### src/rtl/pipe_arb.sv
// Single-issue arbiter feeding a shared fixed-latency datapath, with done strobes routed back to requesters.
// Define PIPE_ARB_FIXED_PRIO_EN for fixed priority (lowest index wins); the default build is round-robin.
module pipe_arb #(
  parameter int N_REQ   = 4,
  parameter int LATENCY = 4,
  parameter int SEL_W   = 2
) (
  input  logic             ck,
  input  logic             rst,
  input  logic [N_REQ-1:0] req,
  input  logic             hold,
  output logic [N_REQ-1:0] ack,
  output logic             dp_start,
  output logic [SEL_W-1:0] dp_sel,
  output logic [N_REQ-1:0] done,
  output logic             busy
);

  logic [N_REQ-1:0]             elig;
  logic                         gnt_vld;
  logic [SEL_W-1:0]             gnt_idx;
  logic [LATENCY:0]             vld_pipe;
  logic [LATENCY:0][SEL_W-1:0]  idx_pipe;

  // A requester acked this cycle is masked so a still-high req is not granted twice
  assign elig = req & ~ack & {N_REQ{~hold}};

`ifdef PIPE_ARB_FIXED_PRIO_EN
  always_comb begin
    gnt_vld = 1'b0;
    gnt_idx = '0;
    for (int i = N_REQ - 1; i >= 0; i--) begin
      if (elig[i]) begin
        gnt_vld = 1'b1;
        gnt_idx = SEL_W'(i);
      end
    end
  end
`else
  logic [SEL_W-1:0] last_gnt;

  // Descending scan: the smallest offset past last_gnt is written last and wins
  always_comb begin
    gnt_vld = 1'b0;
    gnt_idx = '0;
    for (int off = N_REQ; off >= 1; off--) begin
      if (elig[(int'(last_gnt) + off) % N_REQ]) begin
        gnt_vld = 1'b1;
        gnt_idx = SEL_W'((int'(last_gnt) + off) % N_REQ);
      end
    end
  end

  always_ff @(posedge ck or negedge rst) begin
    if (!rst)         last_gnt <= SEL_W'(N_REQ - 1);
    else if (gnt_vld) last_gnt <= gnt_idx;
  end
`endif

  // Stage 0 of the tag chain doubles as the dp_start/dp_sel issue register
  always_ff @(posedge ck or negedge rst) begin
    if (!rst) begin
      ack      <= '0;
      vld_pipe <= '0;
      idx_pipe <= '0;
    end else begin
      ack         <= gnt_vld ? (N_REQ'(1) << gnt_idx) : '0;
      vld_pipe    <= {vld_pipe[LATENCY-1:0], gnt_vld};
      idx_pipe[0] <= gnt_vld ? gnt_idx : idx_pipe[0];
      for (int j = 1; j <= LATENCY; j++) idx_pipe[j] <= idx_pipe[j-1];
    end
  end

  assign dp_start = vld_pipe[0];
  assign dp_sel   = idx_pipe[0];
  assign busy     = |vld_pipe[LATENCY-1:0];
  assign done     = vld_pipe[LATENCY] ? (N_REQ'(1) << idx_pipe[LATENCY]) : '0;

endmodule
### config.mk
export PLATFORM = ihp-sg13g2
export DESIGN_NAME = pipe_arb
export DESIGN_NICKNAME = d
export VERILOG_FILES = /design/src/rtl/pipe_arb.sv
export SDC_FILE = /design/constraint.sdc
export NUM_CORES = 1
export LEC_CHECK = 0
export BUFFER_PORTS_ARGS = -buffer_cell sg13g2_buf_2
export CAP_MARGIN = 20
export CORE_AREA = 18 18 81 84
export CTS_BUF_LIST = sg13g2_buf_8
export DETAILED_ROUTE_END_ITERATION = 10
export DIE_AREA = 0 0 99 102
export SLEW_MARGIN = 20
export SYNTH_ARGS = -nofsm -noshare
export SYNTH_HDL_FRONTEND = slang
export SYNTH_SLANG_ARGS = --single-unit
### constraint.sdc
create_clock -name ck -period 1.3 [get_ports ck]
set_input_delay 0.39 -clock ck [delete_from_list [all_inputs] [get_ports ck]]
set_output_delay 0.39 -clock ck [all_outputs]
set_load 0.05 [all_outputs]
==> results, run 1 <==
- The run finished with clean final reports.
- The site row count is 17.
- The share of total power dissipated in the clock network is 0.201.
- After detailed routing, the number of vias per cell comes to 6.028.
- Setup repair after global routing left no endpoint under its margin.
- The cell family contributing the most delay on the critical path is compound AO/OA/AOI/OAI gates.
- The sort of element at the end of the critical path is a flop.
- The post-layout instance count excluding filler cells is 107.
- Of the available clock period, the critical path in the final layout requires 0.9675.
- The max-slew violation count is 0.
- The relative slew slack is 0.9169.
- The synthesized netlist cell count is 75.
- The share of total power dissipated in sequential elements is 0.565.
- The count of synthesis-stage warnings from yosys is 1.
- The largest fanout on the critical path is 2.
- The detail route stage leaves a number of antenna-violating nets equal to 0.
- Clock tree synthesis inserted a total of 5 buffers.
- The floorplan step defined a die boundary enclosing 0.01010 mm2.
- The number of hold buffers added after CTS was 0.
- The switching power of the nets is 589.2 uW.
- The setup clock skew after layout is ~0.0018 ns.
- Of the total power, the share spent switching nets is 0.2626.
- The arrival time at the worst endpoint is 1.25 ns.
- The per-cell routed wire length is between 20 and 25 um.
- In this run the most used layer during global routing was Metal2.
- The number of nets at the end of the flow is ~110.
- The total of flip-flops plus latches after synthesis is 21.
- The number of design-rule violations left by the first detailed-router iteration is 36.
- The DRC violations left is 0.
- Of the total power, combinational logic draws 0.235.
- Among all stages on the critical path, the largest delay is contributed by sg13g2_a221oi_1.
- The Metal2 demand-to-capacity share in global routing is 0.09732.
- The number of global-route vias before repair came to between 600 and 700.
- For this design the ratio of total power to cell area is approximately 1200 mW/mm2.
- The cell area after synthesis is 0.001548 mm2.
- The count of inserted tapcells is 0.
- In this run, distinct cell masters in the synthesized netlist total 20.
- The initial antenna violation count is 0.
- The placed wire-length estimate after detailed placement is between 1500 and 2000 um.
- Measured along the y axis, the die boundary spans 102 um.
- On the worst path, the slowest cell contributes a delay of 0.21 ns.
- Ranked by total cell area, the synthesized netlist is headed by sg13g2_dfrbpq_1, sg13g2_and3_1, sg13g2_nand2b_1, sg13g2_o21ai_1, sg13g2_a21o_1.
- The dominant cell type by count on the critical path is sg13g2_a221oi_1.
- The startpoint type of the worst setup path is an input pin.
- The largest net degree at the start of global routing is 9.
- The die span in x is 99 um.
- The maximum number of buffers from clock root to sink is 2.
- Averaged over all synthesized cells, the footprint is 20.64 um2.
- The core area is 0.004010 mm2.
- The port buffer count is 18.
- The initial core utilization is 0.3860.
- The share of Yosys cell area claimed by the top area cell type is 0.6647.
- The library cells used most frequently in the layout, excluding fill and tap cells, are sg13g2_dfrbpq_1, sg13g2_buf_2, sg13g2_inv_1.
- Of the cells placed in the final design, the portion with a size suffix greater than 1 is 0.2617.
- The root cell of the clock tree is sg13g2_buf_8.
- The worst hold margin is 0.1913 ns.
- For this run, global-route usage on Metal3 was measured as 0.06020.
- The max-fanout violation count is 0.
- Power comes to 2.243 mW.
- The final global-route overflow total is 0.
- Walking the worst path, the cells encountered are buf_2 > nor2b_1 > o21ai_1 > a221oi_1 > nand3_1 > buf_1 > a221oi_1.
- Setup slack on the critical path of the routed design comes to 0.04228 ns.
- The final number of setup-violating endpoints is 0.
- Across the run, the number of max-cap violations was 0.
- For the finished layout, the period the worst path requires is 1.258 ns.
- The number of search-and-repair iterations in the first detailed-routing pass is 2.
- The most frequent standard cell in the layout excluding fill and tap cells is sg13g2_dfrbpq_1.
- The count of vias placed by the detailed router is 645.
- The clock net in this run drives a total of 21 sinks.
- Across every metal layer, demand over resource in global routing totals 0.03849.
- Timing analysis after detailed placement gives a worst setup slack of -0.08585 ns.
- The TritonCTS clock tree is built.
- The tightest min-delay check is of the reg2reg type.
- The number of inserted diodes is 0.
- The share of the Yosys chip area taken by registers is 0.6647.
- The leakage power figure is 140.0 nW.
- In this run the register-to-register setup slack is 0.12 ns.
- The post-synth net total is 82.
- For this run, global-route usage on Metal4 was measured as 0.
- The maximum level of the CTS H-tree is 2.
- In this run, placement finished with an instance count of 98.
- The total count of hold-check failures in the final report was 0.
- The source-to-sink clock delay at the later pin of the worst-skew pair is ~0.14 ns.
- The critical path class is in2reg.
- The clock transition at the registers of the reported paths is 0.03 ns.
- The number of buffer and inverter stages on the critical path is 2.
- The required arrival time at the worst endpoint is roughly 1.3 ns.
- VDD sags by at most roughly 7.5 mV.
- The routed design has 2603 um of wire.
- The final weighted congestion in routability-driven placement is 0.4721.
- The slew at the pin closest to its max-slew limit is 0.2085 ns.
- The internal power of the cells totals 1.654 mW.
- The I/O pin count is 19.
- The highest clock rate is 0.7951 GHz.
- The final core area utilization is 0.4729.
- The first global-routing pass estimated between 4000 and 5000 um of wire.
- The library cell occupying the most area in the post-synthesis netlist is sg13g2_dfrbpq_1.
- From synthesis to final layout, the design area changed by 22.51%.
state kept, by name, indices dropped and copies added (netlist names):
signal    count
ack           4
last_gnt      2
idx_pipe      8
dp_sel        2
vld_pipe      5
cells by family after synthesis:
family | after synthesis | synth area share
DFF | 21 | 0.6647
AOI/OAI and AO/OA | 14 | 0.09728
buffers and inverters | 7 | 0.02696
and+or+nand+nor | 33 | 0.2110
synth_stat cells:
master and n:
sg13g2_a21o_1 3, sg13g2_a21oi_1 3, sg13g2_a221oi_1 2, sg13g2_a22oi_1 1, sg13g2_and2_1 1, sg13g2_and3_1 5, sg13g2_and4_1 1, sg13g2_buf_1 2
sg13g2_dfrbpq_1 21, sg13g2_inv_1 5, sg13g2_nand2_1 2, sg13g2_nand2b_1 5, sg13g2_nand3_1 3, sg13g2_nand4_1 1, sg13g2_nor2_1 4, sg13g2_nor2b_1 4
sg13g2_nor2b_2 2, sg13g2_nor3_1 4, sg13g2_o21ai_1 5, sg13g2_or4_1 1
final timing paths:
kind	startpoint	to	cells past startpoint
min in group asynchronous	rst	dp_sel[1]	1
hold reg to reg	idx_pipe[6]	idx_pipe[8]	0
max in group asynchronous	rst	vld_pipe[3]	2
setup reg to reg	last_gnt[0]	ack[3]	6
hold / removal	idx_pipe[6]	idx_pipe[8]	0
setup / recovery	req[1]	ack[3]	7
power groups by stage:
stage	logic, mW	registers [mW]	clock network [mW]
floorplan	0.303	1.32	0
global placement	0.504	1.26	0
detailed placement	0.518	1.27	0
CTS	0.522	1.27	0.464
global route	0.568	1.28	0.487
finish	0.526	1.27	0.450
through the flow:
stage                     TNS (ns)  cell area (um2)
after global placement           0             1749
after global routing             0             1896
after detailed placement   -0.3910             1749
after floorplan                  0             1548
after CTS                        0             1883
final                            0             1896
final cells by class:
cell class              instances  area (um2)
clock inverters                 3       16.33
multi-input cells              47       480.8
flip-flops and latches         21        1029
repair buffers                 26       225.0
clock buffers                   5       117.9
fillers                       249        2114
inverters                       5       27.22
routing by layer:
metal,share of wire,wire length (um)
Metal5,0,0
Metal4,0.011,28
Metal3,0.42,1087
Metal2,0.57,1488
repair_timing:
action,CTS,global route
setup endpoints to repair,0,4
setup buffers,0,1
resized for setup,0,2
Power figures use the tool's default switching activity.
==> run 2: changes to the inputs <==
- CTS_BUF_LIST: sg13g2_buf_8 -> sg13g2_buf_4 sg13g2_buf_8 sg13g2_buf_16
==> results, run 2 (synthesis gave the netlist of run 1 again) <==
- The die height is about 100 um.
- For this run, the top clock speed supported by timing is 0.8179 GHz.
- In the global route stage, Metal3 resource usage came out at 0.05983.
- The clock period minus worst slack is approximately 1.2 ns.
- The root cell of the clock tree is sg13g2_buf_4.
- The first routing iteration left 36 violations.
- The TritonCTS buffer count is 5.
- The maximum number of buffers from clock root to sink is 2.
- The largest net degree at the start of global routing is 9.
- Leaving out fill and tap cells, the most frequent cell in the layout is sg13g2_dfrbpq_1.
- The source-to-sink clock delay at the later pin of the worst-skew pair is around 0.18 ns.
- The setup clock skew after layout is 0.004954 ns.
- The maximum level of the CTS H-tree is 2.
- The worst hold path belongs to the class reg2reg.
- The floorplan step set the die width to between 90 and 100 um.
- Power spread over the standard cell area amounts to around 1100 mW/mm2.
- The slew at the pin closest to its max-slew limit is 0.2057 ns.
- The global routing usage on Metal4 is 0.
- The signal on the critical path passes through buf_2 > nor2b_1 > o21ai_1 > a221oi_1 > nand3_1 > buf_1 > and3_1.
- The max-slew violation count is 0.
- STA puts the critical path data required time at 1.37 ns.
- In the global route stage, Metal2 resource usage came out at 0.09779.
- The number of buffer and inverter stages on the critical path is 2.
- Routability-driven placement finished with a final weighted congestion of 0.4721.
- Leaving out fill and tap cells, the most frequent cells in the layout are sg13g2_dfrbpq_1, sg13g2_buf_2, sg13g2_inv_1.
- The clock drives 21 sinks.
- The initial core utilization is 0.3860.
- The first global-routing pass estimated 4147 um of wire.
- The register with the most flip-flops in the layout has 8 of them.
- During placement, the flow inserted port buffers numbering 18.
- Summing over every cut layer, the via total after detailed routing is 631.
- Grouping stages by cell kind, the critical path spends the most delay in simple AND/OR/NAND/NOR gates.
- The area added between synthesis and finish is 18.76%.
- Dividing the final minimum period by the clock period gives 0.9405.
- The register ranked first by flip-flop count is idx_pipe.
- The total area inside the core boundary comes to 0.004010 mm2.
- Setup violations remaining at the end of the flow were counted as 0.
- The number of global-route vias before repair is 667.
- For this run, the total global-route usage over all layers was measured as 0.03849.
- The critical path is of the in2reg type.
- After global routing, the most crowded layer is Metal2.
- Post-CTS timing repair inserted 0 buffers for setup.
- Setup repair after global routing left no endpoint under its margin.
- The DRC violations left is 0.
- The via count normalized by instance count is 5.953.
- The largest individual stage delay along the critical path comes from the cell sg13g2_a221oi_1.
- The total count of hold-check failures in the final report was 0.
- The worst pin sits at a relative slew slack of 0.9180.
- Hold repair after CTS inserted 0 buffers.
- TritonCTS built the clock tree.
- The worst setup path is captured at a flop.
- The final global-route overflow total is 0.
- The I/O pin count is 19.
- The leakage power figure is between 100 and 150 nW.
- The finished layout holds 106 standard cells, fillers aside.
- The arrival time at the worst endpoint is 1.29 ns.
- Clock-pin slew was measured on the worst setup and hold paths at ~0.040 ns.
- After detailed routing, the average wire length per cell comes to between 20 and 25 um.
- In this run the remaining antenna-violating nets after routing total 0.
- The final core area utilization is 0.4584.
- The number of gates resized after CTS is 0.
- The final-layout setup total negative slack is 0 ns.
- The detailed-route wire length is 2544 um.
- The count of inserted tapcells is 0.
- The worst-case vdd ir drop is 4.598 mV.
- The max-fanout violation count is 0.
- The startpoint type of the worst setup path is an input pin.
- The placed wire-length estimate after detailed placement is 1984 um.
- The first detailed-routing pass took 4 iterations.
- In the final layout, the share of cells above drive strength 1 is 0.2453.
- The largest fanout on the critical path is 5.
- The floorplan step defined a die boundary enclosing 0.01010 mm2.
- The run finished with clean final reports.
- For this run, the slowest stage of the critical path takes 0.21 ns.
- The site row count is 17.
- The number of inserted diodes is 0.
- The placed cell count is 98.
- The initial antenna violation count is 0.
- Max-cap violations in this run came to 0.
- The largest registers in the layout are idx_pipe: 8 flops, vld_pipe: 5 flops, ack: 4 flops.
- The final layout contains 112 nets.
-- run 2: final cells by class --
class / instances / area (um2)
clock buffers: 5 / 72.58
clock inverters: 3 / 16.33
fillers: 253 / 2172
inverters: 5 / 27.22
multi-input cells: 47 / 477.2
flip-flops and latches: 21 / 1029
repair buffers: 25 / 215.9
-- run 2: metrics by stage --
step,instance area (um2),hold WS [ns],power [mW],worst slack [ns]
5_1_grt,1838,0.1978,2.164,0.003503
4_1_cts,1838,0.1938,2.081,0.1054
3_5_place_dp,1749,0.1842,1.787,-0.08585
6_report,1838,0.1935,2.065,0.07730
3_3_place_gp,1749,0.1837,1.768,0.001718
2_1_floorplan,1548,0.1836,1.621,0.07001
-- run 2: power breakdown --
part           switching [mW]  total (mW)  internal [mW]
Sequential             0.0821        1.26           1.18
Combinational           0.342       0.517          0.175
Clock                   0.138       0.287          0.148
-- run 2: worst paths after layout --
path	start	to	slack, ns	depth (start not counted)
setup / recovery	req[2]	ack[2]	0.08	7
hold / removal	idx_pipe[5]	idx_pipe[7]	0.19	0
setup reg to reg	last_gnt[0]	ack[2]	0.13	6
hold reg to reg	idx_pipe[5]	idx_pipe[7]	0.19	0
max in group asynchronous	rst	vld_pipe[3]	0.60	2
min in group asynchronous	rst	dp_sel[1]	0.44	1
-- run 2: layer usage --
metal | routed length (um) | up-vias
Metal3 | 1053 | 16
Metal5 | 0 | -
Metal2 | 1431 | 274
Metal4 | 59 | 0
Metal1 | - | 341
-- run 2: worst register-to-register path, stage by stage, from the launching register on --
cell and delay, ns:
sg13g2_dfrbpq_1 0.22, sg13g2_nor2_1 0.14, sg13g2_o21ai_1 0.07, sg13g2_a221oi_1 0.21, sg13g2_nand3_1 0.16, sg13g2_buf_1 0.14
sg13g2_and3_1 0.11
==> run 3: changes to the inputs <==
- CTS_CLUSTER_SIZE: default -> 6
- REMOVE_ABC_BUFFERS: default -> 1
- clock period: 1.3 -> 1 ns (I/O delays scaled with it)
==> results, run 3 (synthesis gave the netlist of run 1 again) <==
- Global routing finished with a remaining overflow of 0.
- The floorplan step defined a die boundary enclosing between 0.01 and 0.015 mm2.
- The setup clock skew after layout is 0.003664 ns.
- The number of search-and-repair iterations in the first detailed-routing pass is 4.
- The share of the clock period used by the worst path after layout is 1.071.
- The final layout contains routed wiring with a total length of between 2000 and 3000 um.
- Setup violations remaining at the end of the flow were counted as 6.
- The share of layout cells above drive strength 1 is 0.3561.
- The I/O pin count is 19.
- The maximum level of the CTS H-tree is 2.
- The via count normalized by instance count is 5.379.
- The total of max-cap violations is 0.
- The largest registers in the layout are idx_pipe: 8 flops, vld_pipe: 5 flops, ack: 4 flops.
- The register ranked first by flip-flop count is idx_pipe.
- During placement, the flow inserted port buffers numbering 18.
- After layout, the worst setup slack is -0.07077 ns.
- After clock tree synthesis, the clock-pin slew on the worst setup and hold paths is 0.04 ns.
- The maximum number of buffers from clock root to sink is 2.
- Including well taps, the total number of placed cells is 117.
- In the layout the commonest cells are sg13g2_buf_1, sg13g2_buf_2, sg13g2_dfrbpq_1.
- The overall fraction of global-route tracks in use is 0.04234.
- The total count of hold-check failures in the final report is 0.
- The die span in x is 99 um.
- The core area is 0.004010 mm2.
- The critical path is of the reg2reg type.
- Headroom to the max-slew limit came out at 0.9248.
- The amount of wire on Metal4 after detailed routing is approximately 21 um.
- Summed over all nets, wire length on Metal3 after detailed routing comes to 1121 um.
- The area growth from synthesis to layout is 39.04%.
- The worst setup path is launched from a flop.
- The slew at the pin closest to its max-slew limit is 0.1886 ns.
- Setup slack on the worst reg-to-reg path comes out at -0.07 ns.
- The max-slew violation count came to 0.
- After detailed routing, the number of remaining DRC violations is 0.
- The per-cell routed wire length is around 21 um.
- The flip-flop count of the largest register after layout is 8.
- The initial antenna violation count is 0.
- Along the worst hold path, the cell count comes to 0.
- In this run the static leakage power is 129.2 nW.
- STA classifies the critical path endpoint as a flop.
- Setup repair after global routing could not meet its margin everywhere.
- The post-layout instance count excluding filler cells is 132.
- In this run the critical register-to-register path is captured at ack[3].
- The clock period minus worst slack is between 1 and 1.5 ns.
- For this block, the initial DRC count from the detailed router was 58.
- In this run the power density over the cells is 1364 mW/mm2.
- The worst-case reg-to-reg path depth is 6.
- The library cell used most frequently in the layout, excluding fill and tap cells, is sg13g2_buf_1.
- The flow inserted 0 tap cells.
- For this configuration, the core starts out at a cell density of 0.3860.
- Timing would allow up to 0.9339 GHz.
- Counting the buffers created by CTS gives 5.
- In this run the critical register-to-register path is launched from last_gnt[0].
- Data on the critical path is required at its endpoint by 1.04 ns.
- Of all nets on the critical path, the largest fanout is 6.
- The max-fanout violation count is 0.
- The root cell of the clock tree is sg13g2_buf_4.
- The site row count is 17.
- Setup total negative slack on the finished layout was measured at -0.3179 ns.
- The largest net degree at the start of global routing is 9.
- The path class of the tightest hold or removal check is reg2reg.
- With fillers left out, the area of the finished cells amounts to 0.002152 mm2.
- The number of global-route vias before repair came to 746.
- The arrival time at the worst endpoint is 1.11 ns.
- The number of nets at the end of the flow is 138.
- Across the VDD grid, the largest voltage drop is 5.983 mV.
- The final weighted congestion in routability-driven placement is between 0.4 and 0.5.
- The count of vias placed by the detailed router is roughly 700.
- CTS saw 21 sinks.
- The final reports fail on setup timing.
- The critical hold path startpoint is idx_pipe[3].
- The repair_antennas step left the layout with diodes totalling 0.
- The TritonCTS clock tree is built.
- The worst hold margin is 0.1945 ns.
- The cell area reported after detailed placement is between 0.0015 and 0.002 mm2.
- The flow ran to the end, but the final reports show violations.
- The worst hold path terminates at idx_pipe[5].
- The first global-routing pass estimated 4564 um of wire.
- The die height is 102 um.
- Detailed placement ended at an HPWL of between 2000 and 2500 um.
- Routed signal wires occupy layers up through Metal4.
- The later pin in the worst-skew pair is clocked with a latency of ~0.19 ns.
- Once detail routing completed, the nets flagged for antenna violations numbered 0.
- The Metal2 wire length is between 1500 and 2000 um.
==> run 3: area by class of cell <==
type                       instances  area (um2)
fill                             227        1858
sequential                        21        1040
multi-input combinational         47       524.4
timing repair buffer              51       464.5
clock buffer                       5       72.58
inverter                           5       34.47
clock inverter                     3       16.33
==> run 3: routing by layer <==
| metal | track usage | vias up |
|---|---|---|
| Metal5 | 0 | - |
| Metal3 | 0.06503 | 6 |
| Metal4 | 0 | 0 |
| Metal2 | 0.1086 | 313 |
| Metal1 | - | 391 |
==> run 3: worst max-delay path by stage <==
stage / to / depth (start not counted) / start
4_1_cts: ack[2] / 6 / last_gnt[0]
6_report: ack[3] / 6 / last_gnt[0]
3_3_place_gp: ack[2] / 6 / req[3]
3_5_place_dp: ack[3] / 6 / req[2]
5_1_grt: ack[3] / 5 / last_gnt[0]
2_1_floorplan: ack[3] / 5 / ack[1]
==> run 3: timing repair <==
item | in CTS | in global routing
endpoints found under the setup margin | 10 | 14
pin swaps | 8 | 10
hold buffers | 0 | 0
gates resized for setup | 15 | 14
setup buffers | 2 | 5
==> run 3: power breakdown <==
group,internal (mW),total (mW),switching [mW]
sequential,1.55,1.67,0.118
clock,0.193,0.375,0.182
combinational,0.385,0.890,0.505
==> run 3: worst max-delay path: stages, from the launching register on <==
cell	delay, ns
sg13g2_dfrbpq_2	0.20
sg13g2_nor2b_2	0.11
sg13g2_and4_1	0.16
sg13g2_a221oi_1	0.06
sg13g2_buf_1	0.10
sg13g2_a21o_2	0.15
sg13g2_a221oi_1	0.14
==> run 3: through the flow <==
stage	power, mW	util	setup slack, ns
CTS	2.860	0.5154	-0.05060
finish	2.934	0.5367	-0.07077
global placement	2.380	0.4710	-0.2086
detailed placement	2.404	0.4710	-0.2687
floorplan	2.094	-	-0.1512
global route	3.084	0.5367	-0.1713
